Note: the PDK is modified. The flow below ran on IHP SG13G2 with a modified .lib file, in which the cells' delays, pin capacitances and power were randomly rescaled. The results are therefore not those of the original IHP SG13G2. The other PDK files (.lef, .gds, wire RC) are unchanged.

$ cat src/rtl/mem_port_arbiter_if.sv
// Memory block-port bundle shared by the I-cache, D-cache and memory sides of mem_port_arbiter.
// slave = arbiter view, master = requester/memory (testbench) view.
interface mem_port_arbiter_if #(
  parameter int unsigned ADDR_W  = 28,
  parameter int unsigned BLOCK_W = 128
);
  logic               i_memRen;
  logic [ADDR_W-1:0]  i_BlockAddr;
  logic               i_memReadReady;
  logic [BLOCK_W-1:0] i_memDout;

  logic               d_memRen;
  logic               d_memWen;
  logic [ADDR_W-1:0]  d_BlockAddr;
  logic [BLOCK_W-1:0] d_memDin;
  logic               d_memReadReady;
  logic               d_memWriteDone;
  logic [BLOCK_W-1:0] d_memDout;

  logic               memRen;
  logic               memWen;
  logic [ADDR_W-1:0]  memAddr;
  logic [BLOCK_W-1:0] memDin;
  logic [BLOCK_W-1:0] memDout;
  logic               memReadReady;
  logic               memWriteDone;

  logic [1:0]         grant;

  modport slave (
    input  i_memRen, i_BlockAddr, d_memRen, d_memWen, d_BlockAddr, d_memDin,
           memDout, memReadReady, memWriteDone,
    output i_memReadReady, i_memDout, d_memReadReady, d_memWriteDone, d_memDout,
           memRen, memWen, memAddr, memDin, grant
  );

  modport master (
    output i_memRen, i_BlockAddr, d_memRen, d_memWen, d_BlockAddr, d_memDin,
           memDout, memReadReady, memWriteDone,
    input  i_memReadReady, i_memDout, d_memReadReady, d_memWriteDone, d_memDout,
           memRen, memWen, memAddr, memDin, grant
  );
endinterface

$ cat src/rtl/mem_port_arbiter.sv
// Shares one memory block port between I-cache (read) and D-cache (read/write-back), one grant per transaction.
// MEM_ARB_DPRIO_EN: fixed D priority on ties; otherwise round-robin via the r_last flag.
module mem_port_arbiter (
  input logic            clock,
  input logic            reset,
  mem_port_arbiter_if.slave bus
);

  typedef enum logic [1:0] {
    IDLE  = 2'b00,
    GNT_I = 2'b01,
    GNT_D = 2'b10
  } state_e;

  state_e r_state;
  state_e w_next_state;
  logic   w_i_req;
  logic   w_d_req;

  assign w_i_req = bus.i_memRen;
  assign w_d_req = bus.d_memRen | bus.d_memWen;

`ifndef MEM_ARB_DPRIO_EN
  logic r_last;
`endif

  // Next state: a grant lasts until completion or until the requester drops its request.
  always_comb begin
    w_next_state = r_state;
    case (r_state)
      IDLE: begin
        if (w_i_req && w_d_req) begin
`ifdef MEM_ARB_DPRIO_EN
          w_next_state = GNT_D;
`else
          w_next_state = r_last ? GNT_I : GNT_D;
`endif
        end else if (w_i_req) begin
          w_next_state = GNT_I;
        end else if (w_d_req) begin
          w_next_state = GNT_D;
        end
      end
      GNT_I: if (bus.memReadReady || !w_i_req) w_next_state = IDLE;
      GNT_D: if (bus.memReadReady || bus.memWriteDone || !w_d_req) w_next_state = IDLE;
      default: w_next_state = IDLE;
    endcase
  end

  always_ff @(posedge clock or negedge reset) begin
    if (!reset) begin
      r_state <= IDLE;
`ifndef MEM_ARB_DPRIO_EN
      r_last  <= 1'b1;
`endif
    end else begin
      r_state <= w_next_state;
`ifndef MEM_ARB_DPRIO_EN
      if (r_state == IDLE && w_next_state != IDLE) r_last <= (w_next_state == GNT_D);
`endif
    end
  end

  // Port steering is combinational from state so completions forward with zero latency.
  always_comb begin
    bus.memRen         = 1'b0;
    bus.memWen         = 1'b0;
    bus.memAddr        = '0;
    bus.memDin         = '0;
    bus.i_memReadReady = 1'b0;
    bus.i_memDout      = '0;
    bus.d_memReadReady = 1'b0;
    bus.d_memWriteDone = 1'b0;
    bus.d_memDout      = '0;
    bus.grant          = r_state;
    case (r_state)
      GNT_I: begin
        bus.memRen         = bus.i_memRen;
        bus.memAddr        = bus.i_BlockAddr;
        bus.i_memReadReady = bus.memReadReady;
        bus.i_memDout      = bus.memDout;
      end
      GNT_D: begin
        bus.memAddr        = bus.d_BlockAddr;
        bus.memDin         = bus.d_memDin;
        bus.memWen         = bus.d_memWen;
        bus.memRen         = bus.d_memRen & ~bus.d_memWen;
        bus.d_memReadReady = bus.memReadReady;
        bus.d_memWriteDone = bus.memWriteDone;
        bus.d_memDout      = bus.memDout;
      end
      default: ;
    endcase
  end

endmodule

$ cat src/flat_wrapper.sv
// flat-port wrapper written by rule: the top's interface ports become plain ports
module mem_port_arbiter_flat 
  (clock, reset, bus_i_memRen, bus_i_BlockAddr, bus_d_memRen, bus_d_memWen, bus_d_BlockAddr, bus_d_memDin, bus_memDout, bus_memReadReady, bus_memWriteDone, bus_i_memReadReady, bus_i_memDout, bus_d_memReadReady, bus_d_memWriteDone, bus_d_memDout, bus_memRen, bus_memWen, bus_memAddr, bus_memDin, bus_grant);
  mem_port_arbiter_if #(.ADDR_W((28)), .BLOCK_W((128))) bus_i ();
  input logic clock;
  input logic reset;
  input wire logic [$bits(bus_i.i_memRen)-1:0] bus_i_memRen;
  input wire logic [$bits(bus_i.i_BlockAddr)-1:0] bus_i_BlockAddr;
  input wire logic [$bits(bus_i.d_memRen)-1:0] bus_d_memRen;
  input wire logic [$bits(bus_i.d_memWen)-1:0] bus_d_memWen;
  input wire logic [$bits(bus_i.d_BlockAddr)-1:0] bus_d_BlockAddr;
  input wire logic [$bits(bus_i.d_memDin)-1:0] bus_d_memDin;
  input wire logic [$bits(bus_i.memDout)-1:0] bus_memDout;
  input wire logic [$bits(bus_i.memReadReady)-1:0] bus_memReadReady;
  input wire logic [$bits(bus_i.memWriteDone)-1:0] bus_memWriteDone;
  output wire logic [$bits(bus_i.i_memReadReady)-1:0] bus_i_memReadReady;
  output wire logic [$bits(bus_i.i_memDout)-1:0] bus_i_memDout;
  output wire logic [$bits(bus_i.d_memReadReady)-1:0] bus_d_memReadReady;
  output wire logic [$bits(bus_i.d_memWriteDone)-1:0] bus_d_memWriteDone;
  output wire logic [$bits(bus_i.d_memDout)-1:0] bus_d_memDout;
  output wire logic [$bits(bus_i.memRen)-1:0] bus_memRen;
  output wire logic [$bits(bus_i.memWen)-1:0] bus_memWen;
  output wire logic [$bits(bus_i.memAddr)-1:0] bus_memAddr;
  output wire logic [$bits(bus_i.memDin)-1:0] bus_memDin;
  output wire logic [$bits(bus_i.grant)-1:0] bus_grant;
  assign bus_i.i_memRen = bus_i_memRen;
  assign bus_i.i_BlockAddr = bus_i_BlockAddr;
  assign bus_i.d_memRen = bus_d_memRen;
  assign bus_i.d_memWen = bus_d_memWen;
  assign bus_i.d_BlockAddr = bus_d_BlockAddr;
  assign bus_i.d_memDin = bus_d_memDin;
  assign bus_i.memDout = bus_memDout;
  assign bus_i.memReadReady = bus_memReadReady;
  assign bus_i.memWriteDone = bus_memWriteDone;
  assign bus_i_memReadReady = bus_i.i_memReadReady;
  assign bus_i_memDout = bus_i.i_memDout;
  assign bus_d_memReadReady = bus_i.d_memReadReady;
  assign bus_d_memWriteDone = bus_i.d_memWriteDone;
  assign bus_d_memDout = bus_i.d_memDout;
  assign bus_memRen = bus_i.memRen;
  assign bus_memWen = bus_i.memWen;
  assign bus_memAddr = bus_i.memAddr;
  assign bus_memDin = bus_i.memDin;
  assign bus_grant = bus_i.grant;
  mem_port_arbiter u_core (.clock(clock), .reset(reset), .bus(bus_i));
endmodule
$ cat config.mk
export PLATFORM = ihp-sg13g2
export DESIGN_NAME = mem_port_arbiter_flat
export DESIGN_NICKNAME = d
export VERILOG_FILES = /design/src/rtl/mem_port_arbiter_if.sv /design/src/rtl/mem_port_arbiter.sv /design/src/flat_wrapper.sv
export SDC_FILE = /design/constraint.sdc
export NUM_CORES = 1
export LEC_CHECK = 0
export ABC_CLOCK_PERIOD_IN_PS = 800
export BUFFER_PORTS_ARGS = -buffer_cell sg13g2_buf_2
export CAP_MARGIN = 20
export CORE_AREA = 20 20 232 235
export DETAILED_ROUTE_END_ITERATION = 16
export DIE_AREA = 0 0 252 255
export LIB_FILES = /design/modified/sg13g2_stdcell_typ_1p20V_25C.lib
export PLACE_DENSITY_LB_ADDON = 0.2
export SKIP_LAST_GASP = 1
export SLEW_MARGIN = 20
export SYNTH_ARGS = -nofsm -noshare
export SYNTH_HDL_FRONTEND = slang
export SYNTH_SLANG_ARGS = --single-unit
$ cat constraint.sdc
create_clock -name clock -period 0.8 [get_ports clock]
set_input_delay 0.08 -clock clock [delete_from_list [all_inputs] [get_ports clock]]
set_output_delay 0.08 -clock clock [all_outputs]
set_load 0.005 [all_outputs]
$ cat ihp-sg13g2_excerpts/config.mk
# Excerpt of ihp-sg13g2/config.mk
# A value set with ?= is a default, which the design's own settings replace.
export DONT_USE_CELLS += \
sg13g2_lgcp_1 \
sg13g2_sighold \
sg13g2_slgcp_1 \
sg13g2_dfrbp_2
export IO_PLACER_V ?= Metal2
export IO_PLACER_H ?= Metal3
export CORE_MARGIN ?= 17.5
export PLACE_DENSITY ?= 0.65
export MIN_ROUTING_LAYER    ?= Metal2
export MAX_ROUTING_LAYER    ?= Metal5
$ cat ihp-sg13g2_excerpts/tech.lef
# Excerpt of ihp-sg13g2/lef/sg13g2_tech.lef
LAYER Metal1
  TYPE ROUTING ;
  DIRECTION HORIZONTAL ;
  PITCH 0.42 ;
  WIDTH 0.16 ;
END Metal1
LAYER Metal2
  TYPE ROUTING ;
  DIRECTION VERTICAL ;
  PITCH 0.48 ;
  WIDTH 0.20 ;
END Metal2
LAYER Metal3
  TYPE ROUTING ;
  DIRECTION HORIZONTAL ;
  PITCH 0.42 ;
  WIDTH 0.20 ;
END Metal3
LAYER Metal4
  TYPE ROUTING ;
  DIRECTION VERTICAL ;
  PITCH 0.48 ;
  WIDTH 0.20 ;
END Metal4
LAYER Metal5
  TYPE ROUTING ;
  DIRECTION HORIZONTAL ;
  PITCH 0.42 ;
  WIDTH 0.20 ;
END Metal5
# Excerpt of ihp-sg13g2/lef/sg13g2_stdcell.lef
SITE CoreSite
  CLASS CORE ;
  SIZE 0.48 BY 3.78 ;
END CoreSite
$ cat ihp-sg13g2_excerpts/setRC.tcl
# Excerpt of ihp-sg13g2/setRC.tcl
# kohm/um and pF/um, for estimates until the routed wires are extracted.
set_layer_rc -layer Metal2 -resistance 2.53519E-03 -capacitance 1.69121E-04
set_layer_rc -layer Metal3 -resistance 1.54329E-03 -capacitance 1.82832E-04
set_layer_rc -layer Metal4 -resistance 6.31424E-04 -capacitance 1.66454E-04
set_layer_rc -layer Metal5 -resistance 6.84051E-04 -capacitance 8.57431E-05
set_wire_rc -signal -resistance 2.07259E-03 -capacitance 1.73072E-04
set_wire_rc -clock -resistance 2.48603E-03 -capacitance 1.44812E-04
$ cat ihp-sg13g2_excerpts/modified/cells.lib
/* Modified .lib (not the original IHP SG13G2 values) */
/* An excerpt, not the whole library; the values are the modified ones that the flow read. Cells:
   for some kinds of gate, the type with the most total area after synthesis of the first run. It
   also covers part of the worst setup path after synthesis of the first run. Delay tables are given
   for some arcs of that path, cut to the rows and columns near its slews and loads. Further tables
   are examples, with their first few index points only. Other cells, attributes and tables are
   omitted. */
/* /design/modified/sg13g2_stdcell_typ_1p20V_25C.lib (modified) */
library (sg13g2_stdcell_typ_1p20V_25C) {
  delay_model : table_lookup;
  capacitive_load_unit (1,pf);
  leakage_power_unit : "1pW";
  time_unit : "1ns";
  voltage_unit : "1V";
  nom_voltage : 1.2;
  power_lut_template (POWER_7x7ds1) {
    variable_1 : input_transition_time;
    variable_2 : total_output_net_capacitance;
  }
  lu_table_template (TIMING_DELAY_7x7ds1) {
    variable_1 : input_net_transition;
    variable_2 : total_output_net_capacitance;
  }
  cell (sg13g2_a22oi_1) {
    area : 10.8486;
    cell_leakage_power : 72.2098;
    pin (Y) {
      direction : "output";
      function : "!((A1*A2)+(B1*B2))";
      timing () {
        related_pin : "A1";
        timing_sense : negative_unate;
        timing_type : combinational;
        cell_rise (TIMING_DELAY_7x7ds1) {
          index_1 ("0.0186, 0.0966");
          index_2 ("0.001, 0.0234");
          values ( \
            "0.0443417, 0.152151", \
            "0.067263, 0.179462" \
          );
        }
      }
      internal_power () {
        related_pin : "B2";
        rise_power (POWER_7x7ds1) {
          index_1 ("0.0186, 0.0966, 0.174");
          index_2 ("0.001, 0.0234, 0.039");
          values ( \
            "0.00377474, 0.00413118, 0.00411397", \
            "0.00338846, 0.00380134, 0.00388947", \
            "0.00346491, 0.00377302, 0.00376058" \
          );
        }
      }
    }
    pin (A1) {
      direction : "input";
      capacitance : 0.00279325;
    }
    pin (A2) {
      direction : "input";
      capacitance : 0.00278612;
    }
    pin (B1) {
      direction : "input";
      capacitance : 0.00273408;
    }
    pin (B2) {
      direction : "input";
      capacitance : 0.00271385;
    }
  }
  cell (sg13g2_and2_1) {
    area : 9.072;
    cell_leakage_power : 48.1635;
    pin (X) {
      direction : "output";
      function : "(A*B)";
      timing () {
        related_pin : "B";
        timing_sense : positive_unate;
        timing_type : combinational;
        cell_rise (TIMING_DELAY_7x7ds1) {
          index_1 ("0.0186, 0.0966");
          index_2 ("0.001, 0.0234");
          values ( \
            "0.0574002, 0.113163", \
            "0.0824434, 0.138845" \
          );
        }
      }
      internal_power () {
        related_pin : "B";
        rise_power (POWER_7x7ds1) {
          index_1 ("0.0186, 0.0966");
          index_2 ("0.001, 0.0234");
          values ( \
            "0.00866145, 0.00910755", \
            "0.00838818, 0.00878753" \
          );
        }
      }
    }
    pin (A) {
      direction : "input";
      capacitance : 0.00236458;
    }
    pin (B) {
      direction : "input";
      capacitance : 0.00235859;
    }
  }
  cell (sg13g2_buf_16) {
    area : 45.36;
    pin (X) {
      direction : "output";
      function : "A";
      timing () {
        related_pin : "A";
        timing_sense : positive_unate;
        timing_type : combinational;
        cell_rise (TIMING_DELAY_7x7ds1) {
          index_1 ("0.0186, 0.0966");
          index_2 ("0.001, 0.3744, 0.624");
          values ( \
            "0.0554099, 0.128643, 0.172263", \
            "0.0926739, 0.167088, 0.210617" \
          );
        }
      }
    }
    pin (A) {
      direction : "input";
      capacitance : 0.0141514;
    }
  }
  cell (sg13g2_buf_8) {
    area : 23.5872;
    cell_leakage_power : 415.614;
    pin (X) {
      direction : "output";
      function : "A";
      internal_power () {
        related_pin : "A";
        rise_power (POWER_7x7ds1) {
          index_1 ("0.0186, 0.0966");
          index_2 ("0.001, 0.1872");
          values ( \
            "0.0398585, 0.0444171", \
            "0.0390733, 0.0422277" \
          );
        }
      }
    }
    pin (A) {
      direction : "input";
      capacitance : 0.0071096;
    }
  }
  cell (sg13g2_dfrbpq_1) {
    area : 48.9888;
    cell_leakage_power : 260.363;
    pin (Q) {
      direction : "output";
      function : "IQ";
      timing () {
        related_pin : "CLK";
        timing_sense : non_unate;
        timing_type : rising_edge;
        cell_rise (TIMING_DELAY_7x7ds1) {
          index_1 ("0.0186, 0.0966, 0.174");
          index_2 ("0.001, 0.0234, 0.039");
          values ( \
            "0.0890978, 0.126287, 0.150977", \
            "0.110513, 0.14803, 0.172786", \
            "0.125145, 0.162593, 0.187342" \
          );
        }
      }
    }
    pin (CLK) {
      direction : "input";
      capacitance : 0.00243732;
    }
    pin (D) {
      direction : "input";
      capacitance : 0.00124927;
    }
    pin (RESET_B) {
      direction : "input";
      capacitance : 0.00447626;
    }
    ff (IQ,IQN) {
      clear : "RESET_B'";
      clocked_on : "CLK";
      next_state : "D";
    }
  }
  cell (sg13g2_inv_1) {
    area : 5.4432;
    cell_leakage_power : 45.9923;
    pin (Y) {
      direction : "output";
      function : "!(A)";
      timing () {
        related_pin : "A";
        timing_sense : negative_unate;
        timing_type : combinational;
        cell_rise (TIMING_DELAY_7x7ds1) {
          index_1 ("0.0186, 0.0966");
          index_2 ("0.001, 0.0234");
          values ( \
            "0.0148066, 0.0611258", \
            "0.02868, 0.0917129" \
          );
        }
      }
    }
    pin (A) {
      direction : "input";
      capacitance : 0.00212191;
    }
  }
  cell (sg13g2_nor2b_2) {
    area : 12.7008;
    cell_leakage_power : 148.941;
    pin (Y) {
      direction : "output";
      function : "!(A+!B_N)";
      timing () {
        related_pin : "B_N";
        timing_sense : positive_unate;
        timing_type : combinational;
        cell_rise (TIMING_DELAY_7x7ds1) {
          index_1 ("0.0186, 0.0966");
          index_2 ("0.001, 0.0468");
          values ( \
            "0.0762006, 0.207563", \
            "0.113086, 0.244563" \
          );
        }
      }
    }
    pin (A) {
      direction : "input";
      capacitance : 0.0041403;
    }
    pin (B_N) {
      direction : "input";
      capacitance : 0.00195674;
    }
  }
  cell (sg13g2_o21ai_1) {
    area : 9.072;
    cell_leakage_power : 54.4552;
    pin (Y) {
      direction : "output";
      function : "!((A1+A2)*B1)";
      timing () {
        related_pin : "A1";
        timing_sense : negative_unate;
        timing_type : combinational;
        cell_rise (TIMING_DELAY_7x7ds1) {
          index_1 ("0.0186, 0.0966, 0.174");
          index_2 ("0.001, 0.0234");
          values ( \
            "0.0521364, 0.174429", \
            "0.0743717, 0.199705", \
            "0.0888295, 0.221337" \
          );
        }
      }
    }
    pin (A1) {
      direction : "input";
      capacitance : 0.00306811;
    }
    pin (A2) {
      direction : "input";
      capacitance : 0.00303995;
    }
    pin (B1) {
      direction : "input";
      capacitance : 0.00292076;
    }
  }
  cell (sg13g2_or2_1) {
    area : 9.072;
    cell_leakage_power : 39.0643;
    pin (X) {
      direction : "output";
      function : "(A+B)";
      timing () {
        related_pin : "A";
        timing_sense : positive_unate;
        timing_type : combinational;
        cell_rise (TIMING_DELAY_7x7ds1) {
          index_1 ("0.0186, 0.0966, 0.174");
          index_2 ("0.001, 0.0234, 0.039");
          values ( \
            "0.059185, 0.128458, 0.174063", \
            "0.0982069, 0.168029, 0.21369", \
            "0.123372, 0.194107, 0.239724" \
          );
        }
      }
    }
    pin (A) {
      direction : "input";
      capacitance : 0.00241938;
    }
    pin (B) {
      direction : "input";
      capacitance : 0.00225118;
    }
  }
}
# results with the modified .lib
Word level (Yosys, flattened, before mapping)
Index checks and enable logic that the tools add are counted.
{ "totals": {"reg_bits": 3, "input_bits": 319, "output_inout_bits": 419, "wordCells": 33} }
{ "op_classes": {"eq_ne": 3, "muxes": 16, "n_bitwise": 3, "reduce_logical": 9} }
{ "ops": {"columns": ["op", "n"], "rows": [
  ["two-way mux 128 bit", 3],
  ["case mux 28 bit (2 select lines)", 1],
  ["two-way mux 2 bit", 6],
  ["case mux 2 bit (3 select lines)", 1],
  ["equality test 2 bit, second input constant", 2],
  ["two-way mux 1 bit", 4],
  ["logical OR 1 bit", 3],
  ["equality test 2 x 1 -> 1 bit, second input constant", 1],
  ["logical AND 1 bit", 2],
  ["zero test 1 bit", 2],
  ["zero test 2 bit", 1],
  ["case mux 1 bit (2 select lines)", 1],
  ["nonzero test 2 bit", 1],
  ["AND 1 bit", 1],
  ["inverter 1 bit", 1],
  ["bitwise OR 1 bit", 1]
]} }

Depth between registers and ports, before layout
Gate-level depths: netlist of the first run.
{ "depth": {"depth_word": 7, "ltp_mapped": 6, "mapped_depth_nobuf": 3} }

Worst setup path after synthesis of the first run
OpenSTA, ideal clock, no wires.
{ "synth_timing": {"kind": "reg-to-output", "startpoint": "reg u_core.r_state[1] (netlist: u_core.bus.grant[1])", "endpoint": "out bus_d_memDout[100]", "t_arrival_ns": 0.536, "required_time_ns": 0.720, "path_slack_ns": 0.184, "path_stages_with_launch": 6, "cell_sequence": "dfrbpq_1 -> nor2b_2 -> buf_8 -> buf_16 -> buf_8 -> and2_1"} }
{ "synth_via": {"elab_chain_cells": 2} }
{ "synth_lines": {"columns": ["element", "line", "text"], "rows": [
  ["from (decl)", "mem_port_arbiter.sv:15", "state_e r_state;"],
  ["from (signal assigned)", "mem_port_arbiter.sv:57", "r_state <= w_next_state;"],
  ["equality test 2 bit", "mem_port_arbiter.sv:76", "case (r_state)"],
  ["two-way mux 128 bit", "mem_port_arbiter.sv:76", null],
  ["to (decl)", "flat_wrapper.sv:20", "output wire logic [$bits(bus_i.d_memDout)-1:0] bus_d_memDout;"]
]} }
No other way between the ends.

Final worst setup path of the first run
{ "layout_timing": {"startpoint": "reg u_core.r_state[1] (netlist: u_core.bus.grant[1])", "endpoint": "out bus_memDin[112]"} }
{ "layout_via": {"elab_chain_cells": 2} }
{ "layout_lines": {"columns": ["element", "line", "text"], "rows": [
  ["equality test 2 bit", "mem_port_arbiter.sv:76", null],
  ["two-way mux 128 bit", "mem_port_arbiter.sv:76", null],
  ["to (decl)", "flat_wrapper.sv:24", "output wire logic [$bits(bus_i.memDin)-1:0] bus_memDin;"]
]} }
No other way between the ends.

Use of the excerpt's cells after synthesis of the first run
{ "synth_cells_by_type": {"columns": ["cell", "n", "area_um2"], "rows": [
  ["and2_1", 389, 3529.0],
  ["buf_8", 39, 919.9],
  ["a22oi_1", 30, 325.5],
  ["inv_1", 31, 168.7],
  ["dfrbpq_1", 3, 147.0],
  ["buf_16", 3, 136.1],
  ["nor2b_2", 2, 25.4],
  ["o21ai_1", 1, 9.1],
  ["or2_1", 1, 9.1],
  ["types not in the excerpt (6)", 17, 159.7],
  ["total", 516, 5429.4]
]} }

Worst setup path after synthesis of the first run, arc by arc
OpenSTA, ideal clock, no wires.
{ "synth_path_start": {"kind": "reg-to-output", "launch_clock_arrival_ns": 0.0000} }
{ "synth_arcs": {"columns": ["cell", "pins", "edge_in_out", "in_slew_ns", "fanout", "load_cap_pF", "cell_delay_ns", "t_out_ns"], "rows": [
  ["dfrbpq_1", "CLK -> Q", "rise -> rise", 0.0000, 7, 0.0206, 0.1164, 0.1164],
  ["nor2b_2", "B_N -> Y", "rise -> rise", 0.0526, 1, 0.0072, 0.1102, 0.2266],
  ["buf_8", "A -> X", "rise -> rise", 0.0498, 9, 0.0512, 0.0899, 0.3165],
  ["buf_16", "A -> X", "rise -> rise", 0.0395, 10, 0.0723, 0.0794, 0.3959],
  ["buf_8", "A -> X", "rise -> rise", 0.0323, 10, 0.0241, 0.0709, 0.4668],
  ["and2_1", "B -> X", "rise -> rise", 0.0258, 1, 0.0050, 0.0697, 0.5365]
]} }
{ "synth_path_end": {"t_arrival_ns": 0.5365, "required_time_ns": 0.7200, "path_slack_ns": 0.1835} }

# results with the modified .lib
==> flow_metrics.env, run 1 <==
export IMPL_max_vdd_ir_drop_uv=12700
export IMPL_crit_top_cell="buf_2"
export IMPL_cp_start_kind="flop"
export IMPL_fin_ws_ns=-0.119
export IMPL_finalCritPeriodShare_pct=115
export IMPL_firstDrtPassIters=5
export IMPL_std_cell_rows=56
export IMPL_synth_top_cell_area_share_pct=65.0
export IMPL_setup_viol_count_final=405
export IMPL_layout_cells_non_filler=1340
export IMPL_viasPerCell=4.67
export IMPL_wirelength_um=47200
export IMPL_cts_buffers=3
export IMPL_gp_congestion=0.731
export IMPL_n_antenna_cell=0
export IMPL_hold_viol_final=0
export IMPL_fp_coreArea_um2=44800
export IMPL_wl_metal3_um=22700
export IMPL_crit_fanout=8
export IMPL_maxCapViolCount=0
export IMPL_taps=0
export IMPL_r2r_end="u_core.bus.grant[1]"
export IMPL_area_growth_pct=191
export IMPL_port_buffers=737
export IMPL_initial_utilization_pct=12.1
export IMPL_crit_required_ns=0.72
export IMPL_arrival_ns=0.84
export IMPL_antenna_found_initial=0
export IMPL_r2r_worst_path_cells=6
export IMPL_cts_tree="done"
export IMPL_avgRoutedWirePerCell_um=35.2
export IMPL_num_vias=6264
export IMPL_fanout_violations=0
export IMPL_yosys_register_bits=3
export IMPL_htree_levels=1
export IMPL_grtUsageTotal_pct=9.01
export IMPL_crit_path_end_kind="output pin"
export IMPL_yosysTopAreaCell="and2_1"
export IMPL_grt_pass1_wl_um=61800
export IMPL_syn_area_um2=5430
export IMPL_die_x_um=252
export IMPL_timing_critical_path_from="u_core.bus.grant[1]"
export IMPL_drive_gt1_share_pct=64.5
export IMPL_seq_area_frac_synth_pct=2.71
export IMPL_yosys_warnings=1
export IMPL_die_h_um=255
export IMPL_synth_area_top_cells="and2_1, buf_8, a22oi_1"
export IMPL_tightest_slew_ns=0.105
export IMPL_clk_path_buf_depth=2
export IMPL_hold_path_class="input port to async pin"
export IMPL_drt_iter0_drc=265
export IMPL_period_minus_slack_ns=0.919
export IMPL_slew_limit_headroom_pct=95.8
export IMPL_clk_transition_reported_paths_ns=0.02
export IMPL_final_common_cell="buf_2"
export IMPL_rsz0062_at_grt="true"
export IMPL_power_density_nw_per_um2=1290
export IMPL_place_inst=1323
export IMPL_final_core_util_pct=35.3
export IMPL_grt_pass1_vias=6428
export IMPL_violations="negative setup slack"
export IMPL_hold_buffers=0
export IMPL_synthCells=516
export IMPL_avgSynthCellArea_um2=10.5
export IMPL_insertion_delay_ns=0.11
export IMPL_dpl_hpwl_um=42900
export IMPL_wl_metal2_um=23000
export IMPL_reg2reg_from="u_core.bus.grant[1]"
export IMPL_dieArea_um2=64300
export IMPL_cts_root_buf="buf_8"
export IMPL_nets=1660
export IMPL_fmax_mhz=1090
export IMPL_final_cell_mix="buf_2, and2_1, buf_8, buf_16, inv_1"
export IMPL_grt_max_degree=9
export IMPL_cp_endpoint="bus_memDin[112]"
export IMPL_critPathMaxStageDelay_ns=0.11
export IMPL_crit_type="flop to output pin"
export IMPL_ant_nets=0
export IMPL_overflow=0
export IMPL_p_leak_nw=1400
export IMPL_reg2reg_slack_ns=0.20
export IMPL_metal4_length_um=1450
export IMPL_drcViolationCount=0
export IMPL_ios=738
export IMPL_crit_slowest_cell="nor2b_2"
export IMPL_finalSetupTns_ns=-26.74
export IMPL_outcome="complete, but fails checks"
export IMPL_syn_num_nets=835
export IMPL_slew_violations=0
export IMPL_finalClockSkew_ns=0.000211
export IMPL_clock_sinks=3
export IMPL_crit_chain="nor2b_2, buf_2, buf_8, buf_8, buf_2, and2_1, buf_2"
export IMPL_synthDistinctLibCells=15
cell families after synthesis:
kind of cell / share of synthesized area, %
buffers and inverters: 24.1
flip-flops: 2.71
AND/OR/NAND/NOR: 66.5
AO/OA/AOI/OAI: 6.66
area by class of cell:
type,count,area [µm²]
inverters,31,169
flip-flops and latches,3,149
multi-input cells,432,3980
clock buffers,4,79.8
repair buffers,870,11400
fillers,2975,29000
sequential cells by signal, indices dropped and copies added, names as in the netlist:
signal	cells
u_core.bus.grant	2
u_core.r_last	1
power by group:
group / internal (mW) / switching [mW]
sequential: 0.556 / 0.0293
clock: 0.321 / 0.0609
combinational: 13.5 / 5.94
total: 14.4 / 6.03
stage by stage:
step	power (mW)	worst slack [ns]	instance area [µm²]	hold WS [ns]
3_3_place_gp	12.0	-0.109	11900	0.171
2_1_floorplan	6.90	0.184	5430	0.135
5_1_grt	21.5	-0.179	15800	0.101
4_1_cts	17.2	-0.113	14300	0.0984
3_5_place_dp	11.8	-0.154	11900	0.175
6_report	20.4	-0.119	15800	0.0998
routing by layer:
layer   vias up  share of wire [%]  track usage (%)
Metal4        0                3.1            0.340
Metal3      153                 48             15.6
Metal5        -                  0                0
Metal2     2916                 49             20.6
Metal1     3195                  -                -
worst max-delay path: cells and delay by family (launching register included):
kind / cells / cell delay (ns)
buffers and inverters: 5 / 0.42
and+or+nand+nor: 2 / 0.19
DFF: 1 / 0.10
worst min-delay path by stage:
stage                        startpoint  slack [ns]                  end
final                             reset         0.1  u_core.bus.grant[0]
after global routing              reset        0.10  u_core.bus.grant[0]
after CTS                         reset         0.1  u_core.bus.grant[0]
after detailed placement  u_core.r_last        0.17  u_core.bus.grant[0]
after global placement    u_core.r_last        0.17        u_core.r_last
after floorplan                   reset        0.14  u_core.bus.grant[0]
timing repair:
item                                   in CTS  in global routing
pin swaps                                 131                102
endpoints found under the hold margin       0                  0
setup buffers                               8                  9
resized for setup                         208                108
setup endpoints to repair                 417                415
Yosys cell counts:
library cell	number
buf_4	2
inv_1	31
or2_1	1
nor2b_2	2
buf_16	3
a21oi_1	3
nor2b_1	2
buf_2	6
dfrbpq_1	3
o21ai_1	1
nor2_1	3
a22oi_1	30
and2_1	389
buf_8	39
nor3_1	1
(Power assumes the default switching activity.)
==> inputs of run 2 (changes only) <==
--- a/config.mk
+++ b/config.mk
@@ -5,10 +5,11 @@
 export SDC_FILE = /design/constraint.sdc
 export NUM_CORES = 1
 export LEC_CHECK = 0
+export ABC_AREA = 1
 export ABC_CLOCK_PERIOD_IN_PS = 800
 export BUFFER_PORTS_ARGS = -buffer_cell sg13g2_buf_2
 export CAP_MARGIN = 20
-export CORE_AREA = 20 20 232 235
+export CORE_AREA = 18 18 234 237
 export DETAILED_ROUTE_END_ITERATION = 16
 export DIE_AREA = 0 0 252 255
 export LIB_FILES = /design/modified/sg13g2_stdcell_typ_1p20V_25C.lib
# results with the modified .lib
==> flow_metrics.env, run 2 <==
export IMPL_outcome="finished, final reports clean"
export IMPL_slew_violations=0
export IMPL_std_cell_rows=57
export IMPL_crit_fanout=7
export IMPL_clk_path_buf_depth=2
export IMPL_fanout_violations=0
export IMPL_n_antenna_cell=0
export IMPL_dpl_hpwl_um=42400
export IMPL_cp_start_kind="flop"
export IMPL_ys_flop_type="dfrbpq_1"
export IMPL_yosys_warnings=1
export IMPL_synthDistinctLibCells=15
export IMPL_drive_gt1_share_pct=79.9
export IMPL_crit_type="flop to output pin"
export IMPL_grt_pass1_vias=7498
export IMPL_insertion_delay_ns=0.12
export IMPL_crit_chain="buf_8, nand2_2, buf_8, buf_4, o21ai_1, buf_2"
export IMPL_synth_top_cell_area_share_pct=25.5
export IMPL_period_minus_slack_ns=0.772
export IMPL_wl_metal2_um=25200
export IMPL_port_buffers=737
export IMPL_pre_cts_slack_ns=-0.0165
export IMPL_synthCells=940
export IMPL_hold_worst_slack_ns=0.105
export IMPL_cts_root_buf="buf_8"
export IMPL_power_density_nw_per_um2=1140
export IMPL_nets=2064
export IMPL_crit_slowest_cell="dfrbpq_2"
export IMPL_wl_metal3_um=20600
export IMPL_finalClockSkew_ns=0.00201
export IMPL_avgSynthCellArea_um2=9.16
export IMPL_p_leak_nw=1370
export IMPL_antenna_found_initial=0
export IMPL_ios=738
export IMPL_wirelength_um=46500
export IMPL_fmax_mhz=1300
export IMPL_finalCritPeriodShare_pct=96.5
export IMPL_hold_path_class="input port to async pin"
export IMPL_drt_iter0_drc=292
export IMPL_synthTopCellsByCount="nand2_1, inv_1, nand2_2"
export IMPL_gp_congestion=0.649
export IMPL_syn_num_nets=1259
export IMPL_hold_buffers=0
export IMPL_grt_pass1_wl_um=61700
export IMPL_syn_area_um2=8610
export IMPL_cts_buffers=3
export IMPL_crit_path_end_kind="output pin"
export IMPL_fin_ws_ns=0.0281
export IMPL_fp_coreArea_um2=46400
export IMPL_htree_levels=1
export IMPL_tightest_slew_ns=0.0847
export IMPL_critPathBufInv=4
export IMPL_viasPerCell=4.21
export IMPL_rsz0062_at_grt="true"
export IMPL_max_vdd_ir_drop_uv=19600
export IMPL_ant_nets=0
export IMPL_reg2reg_slack_ns=0.13
export IMPL_firstDrtPassIters=4
export IMPL_dieArea_um2=64300
export IMPL_taps=0
export IMPL_grt_max_degree=9
export IMPL_avgRoutedWirePerCell_um=26.6
export IMPL_arrival_ns=0.69
export IMPL_final_core_util_pct=38.3
export IMPL_num_vias=7345
export IMPL_initial_utilization_pct=18.6
export IMPL_crit_required_ns=0.72
export IMPL_clk_transition_reported_paths_ns=0.02
export IMPL_die_x_um=252
export IMPL_seq_area_frac_synth_pct=1.71
export IMPL_yosys_register_bits=3
export IMPL_final_cell_mix="buf_2, nand2_2, inv_2, inv_1, nand2_1"
export IMPL_cts_tree="done"
export IMPL_clock_sinks=3
export IMPL_yosysMostFrequentCell="nand2_1"
export IMPL_area_growth_pct=106
export IMPL_overflow=0
export IMPL_setup_viol_count_final=0
export IMPL_final_common_cell="buf_2"
export IMPL_grtUsageTotal_pct=8.71
export IMPL_slew_limit_headroom_pct=96.6
export IMPL_crit_top_cell="buf_8"
export IMPL_critPathMaxStageDelay_ns=0.11
export IMPL_maxCapViolCount=0
export IMPL_die_h_um=255
export IMPL_critPathTopFamily="buffers and inverters"
export IMPL_fillers=3231
export IMPL_drcViolationCount=0
export IMPL_largest_reg_flops=2
export IMPL_synth_area_top_cells="nand2_2, nand2_1, inv_2"
export IMPL_metal4_length_um=601
export IMPL_hold_viol_final=0
export IMPL_yosysTopAreaCell="nand2_2"
==> run 2: repair_timing <==
action,4_1_cts,5_1_grt
setup buffers,0,6
resized for setup,138,296
gates cloned,0,0
pin swaps,1,2
setup endpoints to repair,369,376
==> run 2: final timing paths <==
| kind | startpoint | cells after the start | to |
|---|---|---|---|
| worst min-delay path | reset | 1 | u_core.r_last |
| worst min register to register | u_core.r_last | 4 | u_core.r_last |
| worst max-delay path | u_core.bus.grant[0] | 6 | bus_memAddr[1] |
| max in group asynchronous | reset | 1 | u_core.bus.grant[1] |
| worst max register to register | u_core.bus.grant[0] | 8 | u_core.bus.grant[0] |
| min in group clock | bus_memReadReady | 2 | u_core.bus.grant[0] |
==> run 2: cells by family after synthesis <==
| kind of cell | Yosys count | synth area share [%] |
|---|---|---|
| compound gates | 29 | 3.05 |
| simple gates | 434 | 45.2 |
| flops | 3 | 1.71 |
| buf+inv | 474 | 50.0 |
==> run 2: cell type report <==
cell class / count / area [µm²] / share of cell area, %
Multi-Input combinational cell: 463 / 4450 / 25.0
Sequential cell: 3 / 149 / 0.837
Clock buffer: 4 / 79.8 / 0.449
Timing Repair Buffer: 849 / 10300 / 57.7
Inverter: 425 / 2840 / 16.0
==> run 2: per-layer routing <==
layer	vias up	share of wire (%)	track usage (%)
Metal5	-	0	0
Metal4	0	1.3	0
Metal3	67	44	14.6
Metal2	3278	54	21.0
Metal1	4000	-	-
==> run 2: report_power, final <==
group	switching (mW)	internal (mW)
logic	7.44	11.8
clock network	0.0654	0.321
registers	0.0317	0.565
total	7.54	12.7
==> run 2: stage by stage <==
step / cell area, µm² / TNS, ns / total power [mW] / std cells
after floorplan: 8610 / 0 / 10.1 / 940
after global placement: 14500 / 0 / 14.1 / 1735
after detailed placement: 14500 / -0.122 / 14.0 / 1735
after CTS: 15400 / -3.91 / 16.4 / 1739
after global routing: 17800 / -1.11 / 21.6 / 1744
final: 17800 / 0 / 20.2 / 1744
